--- src/rtl/mem_pkg.sv ---
// Shared definitions for the data-memory access path: FSM encoding,
// default memory map and word-alignment constants.
package mem_pkg;

  typedef enum logic [1:0] {
    ST_IDLE   = 2'd0,
    ST_ACCESS = 2'd1,
    ST_DONE   = 2'd2
  } state_t;

  localparam int unsigned DEF_BASE_ADDR   = 1024;
  localparam int unsigned DEF_DEPTH_WORDS = 64;

  // Byte-offset bits dropped to form a word-aligned address.
  localparam int unsigned ALIGN_BITS = 2;

  function automatic logic [31:0] word_align_mask32();
    return ~((32'd1 << ALIGN_BITS) - 32'd1);
  endfunction

endpackage

--- src/rtl/mem_addr_map.sv ---
// Combinational byte-address translation into the memory window plus range
// check; the output offset is word aligned and relative to BASE_ADDR.
module mem_addr_map
  import mem_pkg::*;
#(
  parameter int unsigned DATA_W      = 32,
  parameter int unsigned BASE_ADDR   = DEF_BASE_ADDR,
  parameter int unsigned DEPTH_WORDS = DEF_DEPTH_WORDS
) (
  input  logic [DATA_W-1:0] addr,
  output logic [DATA_W-1:0] offset,
  output logic              in_range
);

  // One extra bit so the upper bound cannot wrap for windows near the top.
  localparam logic [DATA_W:0] LO_BOUND = (DATA_W+1)'(BASE_ADDR);
  localparam logic [DATA_W:0] HI_BOUND = (DATA_W+1)'(BASE_ADDR + 4 * DEPTH_WORDS);

  logic [DATA_W:0]   addr_ext;
  logic [DATA_W-1:0] diff;

  assign addr_ext = {1'b0, addr};
  assign in_range = (addr_ext >= LO_BOUND) && (addr_ext < HI_BOUND);
  assign diff     = addr - LO_BOUND[DATA_W-1:0];
  assign offset   = {diff[DATA_W-1:ALIGN_BITS], {ALIGN_BITS{1'b0}}};

endmodule

--- src/rtl/mem_access_ctrl.sv ---
// MEM-stage initiator for a fixed-latency data memory: latches a load/store,
// holds it for WAIT_CYCLES cycles and stalls the pipeline through ready.
module mem_access_ctrl
  import mem_pkg::*;
#(
  parameter int unsigned DATA_W      = 32,
  parameter int unsigned BASE_ADDR   = DEF_BASE_ADDR,
  parameter int unsigned DEPTH_WORDS = DEF_DEPTH_WORDS,
  parameter int unsigned WAIT_CYCLES = 4
) (
  input  logic              clk,
  input  logic              rst,
  input  logic              req_rd,
  input  logic              req_wr,
  input  logic [DATA_W-1:0] req_addr,
  input  logic [DATA_W-1:0] req_wdata,
  output logic              ready,
  output logic [DATA_W-1:0] rdata,
  output logic              err,
  output logic              mem_r_en,
  output logic              mem_w_en,
  output logic [DATA_W-1:0] mem_addr,
  output logic [DATA_W-1:0] mem_wdata,
  input  logic [DATA_W-1:0] mem_rdata
);

  localparam int unsigned CNT_W = (WAIT_CYCLES > 1) ? $clog2(WAIT_CYCLES) : 1;
  localparam logic [CNT_W-1:0] CNT_LAST = CNT_W'(WAIT_CYCLES - 1);

  state_t            state_reg, state_next;
  logic [CNT_W-1:0]  cnt_reg, cnt_next;
  logic [DATA_W-1:0] addr_reg;
  logic [DATA_W-1:0] wdata_reg;
  logic              wr_reg;
  logic              conflict_reg;
  logic [DATA_W-1:0] rdata_reg;
  logic              err_reg;

  logic              req_any;
  logic              last_cycle;
  logic [DATA_W-1:0] map_offset;
  logic              map_in_range;

  mem_addr_map #(
    .DATA_W      (DATA_W),
    .BASE_ADDR   (BASE_ADDR),
    .DEPTH_WORDS (DEPTH_WORDS)
  ) u_addr_map (
    .addr     (req_addr),
    .offset   (map_offset),
    .in_range (map_in_range)
  );

  assign req_any    = req_rd | req_wr;
  assign last_cycle = (state_reg == ST_ACCESS) && (cnt_reg == CNT_LAST);
  assign rdata      = rdata_reg;
  assign err        = err_reg;

  always_ff @(posedge clk or negedge rst) begin
    if (!rst) begin
      state_reg    <= ST_IDLE;
      cnt_reg      <= '0;
      addr_reg     <= '0;
      wdata_reg    <= '0;
      wr_reg       <= 1'b0;
      conflict_reg <= 1'b0;
      rdata_reg    <= '0;
      err_reg      <= 1'b0;
    end else begin
      state_reg <= state_next;
      cnt_reg   <= cnt_next;
      if (state_reg == ST_IDLE && req_any) begin
        addr_reg     <= map_offset;
        wdata_reg    <= req_wdata;
        // A simultaneous rd+wr is carried out as a store and flagged later.
        wr_reg       <= req_wr;
        conflict_reg <= req_rd & req_wr;
        if (!map_in_range) begin
          err_reg <= 1'b1;
        end
      end
      if (last_cycle) begin
        if (!wr_reg) begin
          rdata_reg <= mem_rdata;
        end
        err_reg <= conflict_reg;
      end
    end
  end

  always_comb begin
    state_next = state_reg;
    cnt_next   = cnt_reg;
    ready      = 1'b0;
    mem_r_en   = 1'b0;
    mem_w_en   = 1'b0;
    mem_addr   = '0;
    mem_wdata  = '0;
    unique case (state_reg)
      ST_IDLE: begin
        ready = ~req_any;
        if (req_any) begin
          cnt_next   = '0;
          state_next = map_in_range ? ST_ACCESS : ST_DONE;
        end
      end
      ST_ACCESS: begin
        mem_addr = addr_reg;
        if (wr_reg) begin
          mem_wdata = wdata_reg;
          // Single write edge: only the final access cycle enables the write.
          mem_w_en  = last_cycle;
        end else begin
          mem_r_en = 1'b1;
        end
        if (last_cycle) begin
          state_next = ST_DONE;
        end else begin
          cnt_next = cnt_reg + CNT_W'(1);
        end
      end
      ST_DONE: begin
        ready      = 1'b1;
        state_next = ST_IDLE;
      end
      default: begin
        state_next = ST_IDLE;
      end
    endcase
  end

endmodule
--- config.mk ---
export PLATFORM = asap7
export DESIGN_NAME = mem_access_ctrl
export DESIGN_NICKNAME = d
export VERILOG_FILES = /design/src/rtl/mem_pkg.sv /design/src/rtl/mem_addr_map.sv /design/src/rtl/mem_access_ctrl.sv
export SDC_FILE = /design/constraint.sdc
export NUM_CORES = 1
export LEC_CHECK = 0
export BUFFER_PORTS_ARGS = -buffer_cell BUFx3_ASAP7_75t_R
export CORE_UTILIZATION = 28
export CORNER = WC
export CTS_BUF_LIST = BUFx16f_ASAP7_75t_R
export DETAILED_ROUTE_END_ITERATION = 12
export PLACE_DENSITY_LB_ADDON = 0.25
export SYNTH_ARGS = -nofsm -noshare
export SYNTH_HDL_FRONTEND = slang
export SYNTH_SLANG_ARGS = --single-unit
--- constraint.sdc ---
# times in ps, capacitances in fF
create_clock -name clk -period 520 [get_ports clk]
set_input_delay 78 -clock clk [delete_from_list [all_inputs] [get_ports clk]]
set_output_delay 78 -clock clk [all_outputs]
set_load 0.5 [all_outputs]
==> flow_summary.yaml, run 1 <==
detailed_routing:
  wl_um: 1742
  dr_wl_m3_um: 768
  drc: 0
  maxUsedRoutingLayer: "M5"
  avgRoutedWirePerCell_um: 1.885
  wl_m2_um: 709
  drt_first_pass_iters: 4
  drt_iter0_markers: 103
  postRouteAntennaNets: 0
  vias: 5546
  drt-vias-per-instance: 6.002
  m4_length_um: 116
global_route:
  grt_overflow: 0
  grt_pass1_wl_um: 2741
  grt_max_degree: 57
  grt_use_total_pct: 6.294
  grt_pass1_vias: 5322
floorplan:
  rows: 60
  core_area_um2: 264.2
  initial_utilization_pct: 28.45
  fp.dieH_um: 18.38
  die_area_um2: 337.9
  die_w_um: 18.38
  io_pins: 200
pwr:
  powerDensity_mw_per_mm2: 4195
  ir_drop_v: 0.001915
  leakagePower_nw: 1248
  totalPowerFinal_uw: 430.9
cells_and_area:
  antenna_cells: 0
  final_cells: 924
  regArea_um2: 38.29
  area_growth_pct: 36.68
  nFillCells: 1371
  drive_gt1_share_pct: 36.94
  multi_input_area_um2: 32.24
  nNetsFinal: 899
  utilization_pct: 38.89
clock_tree:
  cts-root-buf: "BUFx16f"
  cts_tree: "built"
  h-tree-depth: 3
  max-clock-path-buffers: 2
  clk_latency_ps: 67
  cts_buffers: 9
  cts.reportedPaths.clkPinSlew_ps: 21
  clock-sinks: 101
placement:
  portBuffers: 195
  post-dp-hpwl_um: 1313
  gp_congestion: 0.5273
  dp.cells: 903
  dp_slack_ps: 77.30
timing:
  clock_skew_ps: 4.554
  slew_violations: 0
  setup_viol: 0
  tns_ps: 0
  period_share_pct: 94.69
  report.final.hold_viol_count: 0
  fmax_mhz: 2031
  fin_ws_ps: 27.59
  rsz0062_at_grt: "no"
  period_minus_slack_ps: 492.4
  tightest_slew_ps: 217.7
  slew_headroom_pct: 31.97
synth:
  yosysTopAreaCell: "DFFASRHQNx1"
  ys_warn_count: 1
  synth_cells: 511
  yosys-top-cells-count: "NOR2x1, DFFASRHQNx1, NAND2x1"
  synth_seq_cells: 101
  syn_area_per_cell_um2: 0.1471
  yosysSeqAreaShare_pct: 50.94
  synth_top_area_share_pct: 50.94
  synth_cell_type_count: 27
  synthTopCellsByArea: "DFFASRHQNx1, NOR2x1, OA21x2, NAND2x1, AO21x1"
  post-synth-top-count-cell: "NOR2x1"
  synth_area_um2: 75.16
  yosys_most_used_dff: "DFFASRHQNx1"
  synthArstFlopShare_pct: 100.0
critical_path:
  critPathArrivalTime_ps: 414
  cp_max_fo: 23
  cp.required_ps: 442
  worst_setup_path_start_kind: "register"
  end_kind: "primary output"
  crit_type: "reg -> out"
status:
  status: "finished, final reports clean"
flow_run:
  maxCapViolCount: 0
min_path:
  hold_class: "in -> reg"
==> logic make-up after synthesis <==
family                    Yosys count  synth area share, %
and+or+nand+nor                   206                24.44
buffers and inverters              76                6.052
other                               2               0.1164
xor gates and xnor gates            4               0.8535
AOI/OAI and AO/OA                 122                17.59
DFF                               101                50.94
==> per-stage QoR <==
stage | instance area, µm² | hold slack, ps
6_report | 102.7 | 37.31
5_1_grt | 102.7 | 34.34
4_1_cts | 102.3 | 35.33
3_5_place_dp | 98.59 | 86.78
3_3_place_gp | 98.59 | 86.89
2_1_floorplan | 79.58 | 49.75
==> routing by layer <==
metal	GRT usage, %	up-vias
M1	-	2126
M3	11.35	274
M7	0	-
M4	1.854	135
M6	0	0
M2	14.26	3011
M5	3.795	0
==> power breakdown <==
group	leakage, nW	switching (mW)	total, mW	internal (mW)
registers	225	0.0182	0.180	0.162
logic	950	0.0361	0.0756	0.0385
clock network	73.4	0.0763	0.175	0.0986
==> worst max-delay path, stage by stage, from the launching register on <==
cell	delay (ps)
DFFASRHQNx1	114
INVx1	44
OR3x1	37
BUFx4	74
NOR2x1	38
BUFx3	35
==> path summary, 6_finish.rpt <==
check	depth (start not counted)	startpoint	end	slack, ps
hold reg to reg	1	addr_reg[16]$_DFFE_PN0P_	addr_reg[16]$_DFFE_PN0P_	86
max in group asynchronous	2	rst	conflict_reg$_DFFE_PN0P_	307
hold / removal	2	req_wdata[3]	wdata_reg[3]$_DFFE_PN0P_	37
min in group asynchronous	1	rst	rdata[29]$_DFFE_PN0P_	53
setup reg to reg	7	state_reg[0]$_DFFE_PN0P_	addr_reg[31]$_DFFE_PN0P_	60
setup / recovery	5	state_reg[1]$_DFFE_PN0P_	mem_w_en	28
==> cell usage in the layout, fill, tap and decap left out, drive strengths merged, types with 4 or more instances in the layout <==
| master | Yosys | routed |
|---|---|---|
| AND3 | 8 | 8 |
| AO21 | 44 | 44 |
| AOI21 | 8 | 8 |
| AOI22 | 5 | 5 |
| BUF | 36 | 221 |
| DFFASRHQN | 101 | 101 |
| INV | 40 | 46 |
| NAND2 | 51 | 51 |
| NOR2 | 111 | 111 |
| OA21 | 46 | 46 |
| OA31 | 7 | 7 |
| OAI21 | 6 | 6 |
| OR2 | 6 | 6 |
| OR3 | 12 | 12 |
| OR4 | 9 | 9 |
| OR5 | 5 | 5 |
| TIEHI | 1 | 101 |
| XNOR2 | 4 | 4 |
==> final cells by class <==
cell class / count / share of cell area [%]
Timing Repair Buffer: 212 / 18.24
Sequential cell: 101 / 37.27
Inverter: 40 / 1.703
Clock buffer: 9 / 2.810
Tap cell: 120 / 3.406
Tie cell: 103 / 4.385
Clock inverter: 7 / 0.8090
Multi-Input combinational cell: 332 / 31.38
==> what timing repair did <==
item,CTS,global route
hold buffers,0,0
setup endpoints to repair,0,53
resized for setup,0,2
hold endpoints to repair,0,0
setup buffers,0,5
(Power assumes the default switching activity.)
==> run 2, diff against run 1 <==
GPL_TIMING_DRIVEN = 0   (was not set)
==> run 2 against run 1 <==
  * Design area is 1.9% higher
  * First-iteration DRC count is 4.9% higher
  * Non-clock buffer count up 22
  * Worst hold slack got worse by 28 ps
  * Combinational power rose by 7.8%
  * Die area did not move
  * Global-route usage is 0.63 points higher
  * Highest routed layer unchanged
==> flow_summary.yaml, run 2 (synthesis gave the netlist of run 1 again) <==
status:
  status: "finished, final reports clean"
detailed_routing:
  vias: 5683
  drt_iter0_markers: 108
  avgRoutedWirePerCell_um: 2.051
  drt_first_pass_iters: 3
  drc: 0
  wl_um: 1940
  postRouteAntennaNets: 0
  drt-vias-per-instance: 6.007
timing:
  slew_headroom_pct: 65.59
  slew_violations: 0
  tightest_slew_ps: 110.1
  tns_ps: 0
  clock_skew_ps: 4.736
  rsz0062_at_grt: "no"
  report.final.hold_viol_count: 0
  period_minus_slack_ps: 482.4
  setup_viol: 0
  fmax_mhz: 2073
  period_share_pct: 92.78
critical_path:
  cp.buffers_inverters: 4
  cp_cell_sequence: "INVx1, OR3x1, BUFx2, BUFx2, NOR2x1, BUFx3"
  path_depth: 6
  slowest_stage: "DFFASRHQNx1"
  critPathTopFamily: "buffers and inverters"
  slowest_delay_ps: 94
  worst_setup_path_start_kind: "register"
  rr_startpoint: "state_reg[0]$_DFFE_PN0P_"
  reg2reg_depth: 6
  reg2reg_to: "wdata_reg[21]$_DFFE_PN0P_"
  end_kind: "primary output"
  crit_type: "reg -> out"
  cp_max_fo: 10
  critPathArrivalTime_ps: 404
  rrSetupSlack_ps: 71
  cp_common_cell: "BUFx2"
  crit_path_start: "state_reg[1]$_DFFE_PN0P_"
  cp.required_ps: 442
  crit_end: "mem_wdata[14]"
floorplan:
  io_pins: 200
  die_w_um: 18.38
  core_area_um2: 264.2
  die_area_um2: 337.9
  fp.dieH_um: 18.38
  initial_utilization_pct: 28.45
  rows: 60
global_route:
  grt_overflow: 0
  grt_use_total_pct: 6.925
  grt_pass1_wl_um: 2971
  grt_pass1_vias: 5495
  grt_max_degree: 43
clock_tree:
  clk_latency_ps: 67
  holdBufCountCts: 0
  cts-root-buf: "BUFx16f"
  cts.reportedPaths.clkPinSlew_ps: 25
  cts_tree: "built"
  h-tree-depth: 3
  max-clock-path-buffers: 2
  clock-sinks: 101
  cts_buffers: 9
cells_and_area:
  utilization_pct: 39.61
  nNetsFinal: 921
  final_cells: 946
  final_common_cell: "BUFx3"
  area_growth_pct: 39.22
  regArea_um2: 38.29
  drive_gt1_share_pct: 38.74
  layout_common_cells: "BUFx3, NOR2x1, DFFASRHQNx1, TIEHIx1, NAND2x1"
  postLayoutCellArea_um2: 104.6
  antenna_cells: 0
  multi_input_area_um2: 32.24
  nFillCells: 1357
pwr:
  leakagePower_nw: 1289
  totalPowerFinal_uw: 436.8
  cell_internal_pwr_uw: 302.1
  powerDensity_mw_per_mm2: 4174
  power_frac_clock_pct: 40.1
  power_frac_seq_pct: 41.2
  ir_drop_v: 0.002132
  switchingPower_uw: 133.3
  switching_share_pct: 30.53
  power_frac_comb_pct: 18.7
placement:
  dp.cells: 928
  post-dp-hpwl_um: 1482
  dpl-instance-area_um2: 101.0
  gp_congestion: 0.5430
  portBuffers: 194
flow_run:
  maxCapViolCount: 0
min_path:
  hold_class: "in -> async"
## run 2: cell types whose count changed in the layout (fill, tap and decap cells not counted), sizes merged
cell / previous run / this run
INV: 46 / 47
BUF: 221 / 243
CKINVDC: 1 / 0
## run 2: what timing repair did
item | in CTS | in global routing
setup buffers | 1 | 1
endpoints found under the setup margin | 30 | 28
resized for setup | 2 | 0
## run 2: per-stage QoR
stage	hold WS (ps)	setup WS (ps)
2_1_floorplan	49.75	111.3
3_3_place_gp	86.55	55.26
3_5_place_dp	86.39	57.44
4_1_cts	10.95	5.111
5_1_grt	5.755	14.22
6_report	8.814	37.57
## run 2: worst register-to-register path, stage by stage, from the launching register on
cell and delay [ps]:
DFFASRHQNx1 97, BUFx2 48, OA211x2 42, BUFx2 49, BUFx2 70, BUFx2 69, AO21x1 43
## run 2: power groups by stage
stage	registers (mW)	clock network [mW]	logic [mW]
2_1_floorplan	0.181	0	0.0537
3_3_place_gp	0.183	0	0.0788
3_5_place_dp	0.183	0	0.0813
4_1_cts	0.180	0.178	0.0821
5_1_grt	0.182	0.184	0.0863
6_report	0.180	0.175	0.0815
## run 2: metal layers
layer  wire length [µm]  track usage [%]  share of wire [%]
M2                  767            15.56                 40
M3                  869            12.60                 45
M4                  142            2.186                7.3
M5                  161            4.032                8.3
M6                    0                0                  0
M7                    0                0                  0
## run 2: layout make-up
type                    count  area share, %
plain buffers              36          2.703
clock buffers               9          2.759
clock inverters             7         0.5991
inverters                  40          1.672
multi-input cells         332          30.81
flip-flops and latches    101          36.59
well taps                 120          3.344
tie cells                 103          4.305
repair buffers            198          17.22
## run 2: worst min path at each step
stage | start | end | slack [ps] | depth (start not counted)
finish | rst | rdata[24]$_DFFE_PN0P_ | 9 | 1
global route | rst | rdata[24]$_DFFE_PN0P_ | 6 | 1
CTS | rst | rdata[24]$_DFFE_PN0P_ | 11 | 1
detailed placement | addr_reg[24]$_DFFE_PN0P_ | addr_reg[24]$_DFFE_PN0P_ | 86 | 1
global placement | addr_reg[16]$_DFFE_PN0P_ | addr_reg[16]$_DFFE_PN0P_ | 87 | 1
floorplan | rst | addr_reg[10]$_DFFE_PN0P_ | 50 | 0
==> run 3, diff against run 2 <==
--- a/config.mk
+++ b/config.mk
@@ -8,2 +8,3 @@
 export BUFFER_PORTS_ARGS = -buffer_cell BUFx3_ASAP7_75t_R
+export CORE_ASPECT_RATIO = 1.5
 export CORE_UTILIZATION = 28
@@ -16,2 +17,4 @@
 export SYNTH_HDL_FRONTEND = slang
+export SYNTH_HIERARCHICAL = 1
+export SYNTH_MINIMUM_KEEP_SIZE = 0
 export SYNTH_SLANG_ARGS = --single-unit
==> constraint.sdc (replaced) <==
# times in ps, capacitances in fF
create_clock -name clk -period 520 [get_ports clk]
set_input_delay 26 -clock clk [delete_from_list [all_inputs] [get_ports clk]]
set_output_delay 26 -clock clk [all_outputs]
set_load 0.5 [all_outputs]
==> run 3 against run 2 <==
  * Sequential cell count increased by 2
  * Sequential power barely moved
  * Sequential share of layout area down 1.6 points
  * Via count grew 7.9%
  * Combinational power up 14%
  * Synthesized cell count grew 3.9%
  * Worst hold slack got worse by 6.0 ps
  * Register-to-register slack gained 48 ps
  * Worst setup slack better by 12 ps
  * Critical path depth is the same
  * Power rose by 1.2%
  * Die area up 4.6%
  * Largest cell class unchanged
==> flow_summary.yaml, run 3 <==
cells_and_area:
  final_common_cell: "BUFx3"
  nFillCells: 1416
  drive_gt1_share_pct: 41.55
  area_growth_pct: 41.78
  multi_input_area_um2: 32.57
  nNetsFinal: 984
  utilization_pct: 40.49
  antenna_cells: 0
  regArea_um2: 39.05
  layout_common_cells: "BUFx3, NOR2x1, DFFASRHQNx1, TIEHIx1, BUFx2"
global_route:
  grt_pass1_wl_um: 3227
  grt_max_degree: 41
  grt_use_total_pct: 7.288
  grt_pass1_vias: 6000
  grt_overflow: 0
synth:
  synth_seq_cells: 103
  ys_warn_count: 33
  synth_compound_area_share_pct: 14.25
  synth_cell_type_count: 34
  synth_cells: 531
  synth_area_um2: 78.69
  yosysTopAreaCell: "DFFASRHQNx1"
  yosysSeqAreaShare_pct: 49.62
  synthTopCellsByArea: "DFFASRHQNx1, NOR2x1, AO21x1, AO21x2, AND5x1"
  yosys_most_used_dff: "DFFASRHQNx1"
  synth-xor-area-share_pct: 2.909
  yosys.area_share.simple_pct: 24.24
  synth_top_area_share_pct: 49.62
  synth_fa_ha_area_share_pct: 0
  yosys-top-cells-count: "NOR2x1, DFFASRHQNx1, AO21x1"
  synthArstFlopShare_pct: 100.0
  synth_comb_area_leader: "simple AND/OR/NAND/NOR gates"
  post-synth-top-count-cell: "NOR2x1"
  syn_area_per_cell_um2: 0.1482
timing:
  rsz0062_at_grt: "no"
  period_share_pct: 90.54
  period_minus_slack_ps: 470.8
  fmax_mhz: 2124
  fin_ws_ps: 49.20
  setup_viol: 0
  tightest_slew_ps: 139.3
  report.final.hold_viol_count: 0
  slew_violations: 0
  slew_headroom_pct: 56.47
  tns_ps: 0
  clock_skew_ps: 5.051
detailed_routing:
  wl_um: 2076
  avgRoutedWirePerCell_um: 2.000
  drt_first_pass_iters: 3
  drt-vias-per-instance: 5.909
  drc: 0
  postRouteAntennaNets: 0
  dr_wl_m3_um: 1033
  wl_m2_um: 747
  m4_length_um: 203
  drt_iter0_markers: 105
  vias: 6134
critical_path:
  slowest_stage: "DFFASRHQNx1"
  rr_startpoint: "state_reg[0]$_DFFE_PN0P_"
  cp_max_fo: 10
  worst_setup_path_start_kind: "register"
  reg2reg_depth: 7
  path_depth: 6
  cp_cell_sequence: "INVx1, OR3x1, BUFx3, BUFx3, NOR2x1, BUFx3"
  slowest_delay_ps: 124
  crit_type: "reg -> out"
  cp.required_ps: 494
  end_kind: "primary output"
  cp.buffers_inverters: 4
  cp_common_cell: "BUFx3"
  rrSetupSlack_ps: 119
  critPathArrivalTime_ps: 445
  reg2reg_to: "wdata_reg[16]$_DFFE_PN0P_"
  critPathTopFamily: "buffers and inverters"
min_path:
  hold-path-endpoint: "addr_reg[25]$_DFFE_PN0P_"
  hold_depth: 3
  hold_class: "in -> reg"
  min-delay-start: "req_addr[25]"
pwr:
  switching_share_pct: 30.16
  power_frac_seq_pct: 41.4
  power_frac_clock_pct: 37.6
  ir_drop_v: 0.001365
  power_frac_comb_pct: 21.0
  switchingPower_uw: 133.3
  leakagePower_nw: 1375
  cell_internal_pwr_uw: 307.3
  powerDensity_mw_per_mm2: 3961
placement:
  dp_slack_ps: 63.01
  portBuffers: 191
  post-dp-hpwl_um: 1573
  gp_congestion: 0.5470
floorplan:
  die_w_um: 15.69
  core_area_um2: 275.6
  io_pins: 200
  fp.dieH_um: 22.53
  initial_utilization_pct: 28.56
  die_area_um2: 353.4
  rows: 75
clock_tree:
  h-tree-depth: 3
  cts-root-buf: "BUFx16f"
  cts_tree: "built"
  max-clock-path-buffers: 2
  cts.reportedPaths.clkPinSlew_ps: 18
  cts_buffers: 9
  clock-sinks: 103
  clk_latency_ps: 68
flow_run:
  maxCapViolCount: 0
status:
  status: "finished, final reports clean"
run 3: cell count changes in the layout (fill, tap and decap cells not counted), sizes merged, moves of 8 or more:
cell   previous run  this run
XNOR2             4        13
NAND2            51         7
AOI21             8         0
NOR2            111       132
OA21             46         3
AO21             44        99
AND5              0        32
BUF             243       300
run 3: routing by layer:
metal | vias to the layer above | global-route usage, % | share of wire [%]
M7 | - | 0 | 0
M6 | 0 | 0 | 0
M5 | 2 | 2.749 | 4.4
M4 | 101 | 3.457 | 9.8
M3 | 353 | 15.01 | 50
M2 | 3320 | 14.46 | 36
M1 | 2358 | - | -
run 3: cell families after synthesis:
family | Yosys count
AO/OA/AOI/OAI | 115
XOR/XNOR | 14
buffers and inverters | 95
flip-flops | 103
other | 2
AND/OR/NAND/NOR | 202
run 3: tightest hold or removal path, stage by stage:
cell     delay [ps]
BUFx3            21
XNOR2x1          13
AO21x1           32
run 3: cell type report:
cell class,count,area share (%)
Inverter,43,1.686
Sequential cell,103,35.00
Timing Repair Buffer,239,18.58
Tie cell,105,4.117
Tap cell,150,3.921
Clock inverter,6,0.3398
Buffer,52,4.574
Clock buffer,9,2.588
Multi-Input combinational cell,331,29.20
run 3: stage by stage:
step,hold WS (ps),area [µm²],instances,total power [mW]
2_1_floorplan,-2.248,83.19,634,0.2451
4_1_cts,0.3025,111.3,1035,0.4473
5_1_grt,1.363,111.6,1038,0.4597
3_3_place_gp,60.11,104.3,975,0.2727
3_5_place_dp,56.42,104.9,977,0.2742
6_report,2.847,111.6,1038,0.4419
run 3: power by group through the flow:
| stage | logic, mW | registers [mW] | clock network (mW) |
|---|---|---|---|
| finish | 0.0929 | 0.183 | 0.166 |
| global placement | 0.0874 | 0.185 | 0 |
| detailed placement | 0.0891 | 0.185 | 0 |
| floorplan | 0.0621 | 0.183 | 0 |
| CTS | 0.0939 | 0.183 | 0.170 |
| global route | 0.0988 | 0.184 | 0.177 |
run 3: timing repair:
item                                    in CTS  in global routing
hold buffers                                43                  0
hold endpoints to repair                    79                  0
endpoints found under the setup margin       0                  3
setup buffers                                0                  3
gates resized for setup                      0                  0
run 3: how the worst max path moves through the flow:
stage	start	to	slack, ps
floorplan	req_addr[15]	state_reg[1]$_DFFE_PN0P_	124
global route	state_reg[1]$_DFFE_PN0P_	mem_wdata[25]	26
global placement	req_addr[15]	state_reg[1]$_DFFE_PN0P_	62
detailed placement	req_addr[15]	state_reg[1]$_DFFE_PN0P_	63
CTS	state_reg[0]$_DFFE_PN0P_	mem_addr[29]	16
finish	state_reg[1]$_DFFE_PN0P_	mem_wdata[25]	49
